### src/rtl/siggen_core.sv
// Multi-waveform generator: a prescaled phase counter drives square, sawtooth and triangle shapes.
// A free-running counter encodes the sample as PWM. Mode and rate changes land only at a phase wrap.
module siggen_core #(
   parameter int WIDTH    = 8,
   parameter int DIV_W    = 30,
   parameter int BASE_DIV = 1
) (
   input  logic             clk,
   input  logic             rst,
   input  logic             en,
   input  logic [1:0]       mode,
   input  logic [7:0]       rate,
   output logic [WIDTH-1:0] wave,
   output logic             sq_out,
   output logic             pwm_out,
   output logic             wrap
);

   localparam logic [DIV_W-1:0] ZERO_DIV = {DIV_W{1'b0}};
   localparam logic [DIV_W-1:0] ONE_DIV  = {{(DIV_W-1){1'b0}}, 1'b1};
   localparam logic [DIV_W-1:0] BASE_C   = DIV_W'(BASE_DIV);
   localparam logic [WIDTH-1:0] ZERO_W   = {WIDTH{1'b0}};
   localparam logic [WIDTH-1:0] ONE_W    = {{(WIDTH-1){1'b0}}, 1'b1};
   localparam logic [WIDTH-1:0] ONES_W   = {WIDTH{1'b1}};

   logic [DIV_W-1:0] pre_q, pre_d, divisor_s, div_last_s;
   logic [WIDTH-1:0] phase_q, phase_d, pwm_cnt_q, pwm_cnt_d, wave_q, wave_d;
   logic [1:0]       mode_q, mode_d;
   logic [7:0]       rate_q, rate_d;
   logic             sq_q, sq_d, pwm_q, pwm_d, wrap_q, wrap_d;
   logic             tick_s, wrap_tick_s;

   function automatic logic [WIDTH-1:0] shape_f(input logic [WIDTH-1:0] ph, input logic [1:0] md);
      logic [WIDTH-1:0] t;
      logic [WIDTH-1:0] res;
      t = {ph[WIDTH-2:0], 1'b0};
      case (md)
         2'd0:    res = ph[WIDTH-1] ? ONES_W : ZERO_W;
         2'd1:    res = ph;
         2'd2:    res = ph[WIDTH-1] ? ~t : t;
         default: res = ZERO_W;
      endcase
      return res;
   endfunction

   // Divisor is formed at full prescaler width so large rate*BASE_DIV never truncates.
   assign divisor_s   = ({{(DIV_W-8){1'b0}}, rate_q} + ONE_DIV) * BASE_C;
   assign div_last_s  = divisor_s - ONE_DIV;
   assign tick_s      = en && (pre_q == div_last_s);
   assign wrap_tick_s = tick_s && (phase_q == ONES_W);

   // Next-state logic for prescaler, phase, control latches and output samples.
   always_comb begin
      pwm_cnt_d = pwm_cnt_q + ONE_W;
      pwm_d     = (wave_q > pwm_cnt_q);
      if (en) begin
         if (tick_s) begin
            pre_d   = ZERO_DIV;
            phase_d = phase_q + ONE_W;
         end else begin
            pre_d   = pre_q + ONE_DIV;
            phase_d = phase_q;
         end
         wave_d = shape_f(phase_q, mode_q);
         sq_d   = phase_q[WIDTH-1];
         wrap_d = wrap_tick_s;
         if (wrap_tick_s) begin
            mode_d = mode;
            rate_d = rate;
         end else begin
            mode_d = mode_q;
            rate_d = rate_q;
         end
      end else begin
         // Frozen: only the PWM side keeps running; controls track inputs freely.
         pre_d   = ZERO_DIV;
         phase_d = phase_q;
         wave_d  = wave_q;
         sq_d    = sq_q;
         wrap_d  = 1'b0;
         mode_d  = mode;
         rate_d  = rate;
      end
   end

   // State registers with synchronous reset.
   always_ff @(posedge clk) begin
      if (rst) begin
         pre_q     <= ZERO_DIV;
         phase_q   <= ZERO_W;
         pwm_cnt_q <= ZERO_W;
         mode_q    <= 2'd0;
         rate_q    <= 8'd0;
         wave_q    <= ZERO_W;
         sq_q      <= 1'b0;
         pwm_q     <= 1'b0;
         wrap_q    <= 1'b0;
      end else begin
         pre_q     <= pre_d;
         phase_q   <= phase_d;
         pwm_cnt_q <= pwm_cnt_d;
         mode_q    <= mode_d;
         rate_q    <= rate_d;
         wave_q    <= wave_d;
         sq_q      <= sq_d;
         pwm_q     <= pwm_d;
         wrap_q    <= wrap_d;
      end
   end

   assign wave    = wave_q;
   assign sq_out  = sq_q;
   assign pwm_out = pwm_q;
   assign wrap    = wrap_q;

endmodule

### config.mk
export PLATFORM = asap7
export DESIGN_NAME = siggen_core
export DESIGN_NICKNAME = d
export VERILOG_FILES = /design/src/rtl/siggen_core.sv
export SDC_FILE = /design/constraint.sdc
export NUM_CORES = 1
export LEC_CHECK = 0
export ABC_CLOCK_PERIOD_IN_PS = 260
export BUFFER_PORTS_ARGS = -buffer_cell BUFx2_ASAP7_75t_R
export CORE_MARGIN = 1
export CORE_UTILIZATION = 61
export CORNER = BC
export CTS_CLUSTER_DIAMETER = 25
export CTS_CLUSTER_SIZE = 8
export DETAILED_ROUTE_END_ITERATION = 12
export HOLD_SLACK_MARGIN = 12.0
export PLACE_DENSITY = 0.82
export SETUP_SLACK_MARGIN = 15.0
export SLEW_MARGIN = 20
export SYNTH_ARGS = -nofsm -noshare
export SYNTH_HDL_FRONTEND = slang
export SYNTH_SLANG_ARGS = --single-unit
### constraint.sdc
# times in ps, capacitances in fF
create_clock -name clk -period 260 [get_ports clk]
set_input_delay 52 -clock clk [delete_from_list [all_inputs] [get_ports clk]]
set_output_delay 52 -clock clk [all_outputs]
set_load 3 [all_outputs]
==> summary.txt <==
ant diodes: 0
synthesized area per cell: 0.128 um2
M3 wire length: 493 um
nets: 454
Worst-Margin Slew: 82.1 ps
startpoint types: flip-flop
fin area: 58.8 um2
final setup violation count: 0
Routed WL: 954 um
status: complete, no violations
number of global-route vias before repair: 3628
Routed WL per cell: 1.86 um
# fillers: 465
Max transition margin: 74.4%
# H-tree levels: 3
GR Overflow Total: 0
number of max-cap violations: 0
Crit Path Max Fanout: 9
post-layout util: 68.2%
Vias: 3945
top layer in use: M5
Seq/Total Area, Yosys: 36.0%
area post-placement: 56.7 um2
Tot GR Track Use: 8.99%
die width: 11.4 um
fraction of the mapped netlist area in adder cells: 0.242%
post-detailed-placement half-perimeter wirelength: 675 um
I/O Buffers: 23
setup repair bufs after CTS: 0
Area Overhead vs Synth: 8.45%
HP Class: in -> reg
Setup Crit Path Kind: reg -> reg
clk_skew: 3.92 ps
PwrDens: 14800 mW/mm2
pin count of the biggest net entering global routing: 36
post-synthesis compound-gate area fraction: 19.1%
clk slew on worst S/H paths: 27 ps
commonest non-fill, non-tap cells in the layout: DFFHQNx1 (67), AND3x1 (46), INVx1 (41), BUFx2 (32), OR3x1 (29)
commonest non-fill, non-tap cell in the layout: DFFHQNx1
CTS Buf Count: 9
period utilization: 91.1%
Sink Count: 67
CP Data Required Time: 299 ps
Clock Root Buffer: BUFx2
Initial DRC Count: 187
Yosys warnings: 1
DRT M2 WL: 377 um
TritonCTS clock tree: done
setup TNS: 0 ps
Seq cells post-synth: 67
post-synth cell types: 42
Hold Buf Count CTS: 0
Tmin final: 237 ps
Post-Syn Instances: 423
die area: 131 um2
num ports: 24
drc violations: 0
Rows: 34
vias per cell: 7.68
Starting Density: 62.8%
core area: 86.3 um2
Async SR Flop Fraction: 0%
synthesized netlist net count: 436
Worst EP arrival: 276 ps
Primary FF master, synth: DFFHQNx1
count of pins over their slew limit: 0
Peak Freq: 4220 MHz
VDD IR-drop max: 4230 uV
RSZ-0062 raised after global routing: false
post-cts resize count: 0
largest family of logic cells by synthesized area: simple AND/OR/NAND/NOR gates
Placer Congestion: 0.546
simple-gate share of the synthesized area: 30.9%
CTS Buffer Depth: 2
final hold vios: 0
M4 WL: 63 um
DRT Pass-1 Iters: 3
Die Ht: 11.4 um
Crit. End Element: flip-flop
Leakage: 38.2 nW
share of cells above drive strength 1: 31.4%
Worst Hold Margin: 19.0 ps
Mapped Area: 54.2 um2
Clk Latency, worst-skew pair: 47 ps
xor and xnor area share after synthesis: 5.92%
first-pass GRT wire length: 1600 um
R2R setup slack: 23 ps
Routed Antenna Nets: 0
[metal layers]
| layer | vias up | track usage (%) |
|---|---|---|
| M1 | 1579 | - |
| M2 | 2159 | 20.4 |
| M3 | 182 | 18.5 |
| M4 | 25 | 2.28 |
| M5 | 0 | 2.49 |
| M6 | 0 | 0 |
| M7 | - | 0 |
[synth_stat cells (10+ instances only)]
master,instances,area share [%]
BUFx2,22,3.0
INVx1,41,3.3
NAND2x1,22,3.6
AND3x1,46,7.4
DFFHQNx1,67,36
XNOR2x2,11,3.3
OA21x2,13,2.4
OA211x2,17,3.7
OR3x1,29,4.7
AO21x1,21,3.4
AND2x2,16,2.6
AO32x1,10,2.2
AND5x1,16,3.4
[where the power goes]
| part | total [W] | internal, W | switching (W) |
|---|---|---|---|
| registers | 0.000412 | 0.000400 | 0.0000123 |
| logic | 0.000116 | 0.0000583 | 0.0000580 |
| clock network | 0.000344 | 0.000191 | 0.000153 |
| total | 0.000873 | 0.000649 | 0.000223 |
[cell families (layout without fill, tap and decap cells)]
| kind of cell | Yosys count | count (layout) |
|---|---|---|
| and+or+nand+nor | 176 | 176 |
| buffers and inverters | 70 | 93 |
| AOI/OAI and AO/OA | 89 | 89 |
| adders and majority gates | 1 | 1 |
| xor gates and xnor gates | 20 | 20 |
| DFF | 67 | 67 |
[state kept, by name, summed over array words and instances, names as in the netlist]
signal     cells
pre_q         30
phase_q        8
pwm_cnt_q      8
rate_q         8
wave           8
mode_q         2
pwm_out        1
sq_out         1
wrap           1
[through the flow]
step / cells / setup WS, ps / total power [W]
floorplan: 423 / 21.9 / 0.000525
global placement: 498 / 26.2 / 0.000542
detailed placement: 498 / 23.2 / 0.000543
CTS: 514 / 23.5 / 0.000873
global route: 514 / 17.8 / 0.000893
finish: 514 / 23.0 / 0.000873
[layout make-up]
cell class / instances / area [um2] / share of cell area (%)
clock buffers: 13 / 1.88 / 3.20
clock inverters: 3 / 0.248 / 0.422
inverters: 41 / 1.79 / 3.05
multi-input cells: 286 / 30.5 / 51.8
flip-flops and latches: 67 / 19.5 / 33.2
well taps: 68 / 1.98 / 3.37
repair buffers: 36 / 2.87 / 4.89
[critical path, stage by stage (launching register included)]
cell,delay (ps)
DFFHQNx1,50
OR5x2,48
OR5x1,39
BUFx3,22
OR5x1,38
NAND2x1,10
AND3x2,21
[worst paths after layout]
| check | to | start | depth (start not counted) |
|---|---|---|---|
| worst max-delay path | pre_q[18]$_SDFF_PP0_ | pre_q[2]$_SDFF_PP0_ | 6 |
| worst min-delay path | phase_q[6]$_SDFFE_PP0P_ | rst | 2 |
| worst max register to register | pre_q[18]$_SDFF_PP0_ | pre_q[2]$_SDFF_PP0_ | 6 |
| worst min register to register | phase_q[3]$_SDFFE_PP0P_ | phase_q[3]$_SDFFE_PP0P_ | 1 |
Power figures use the tool's default switching activity.
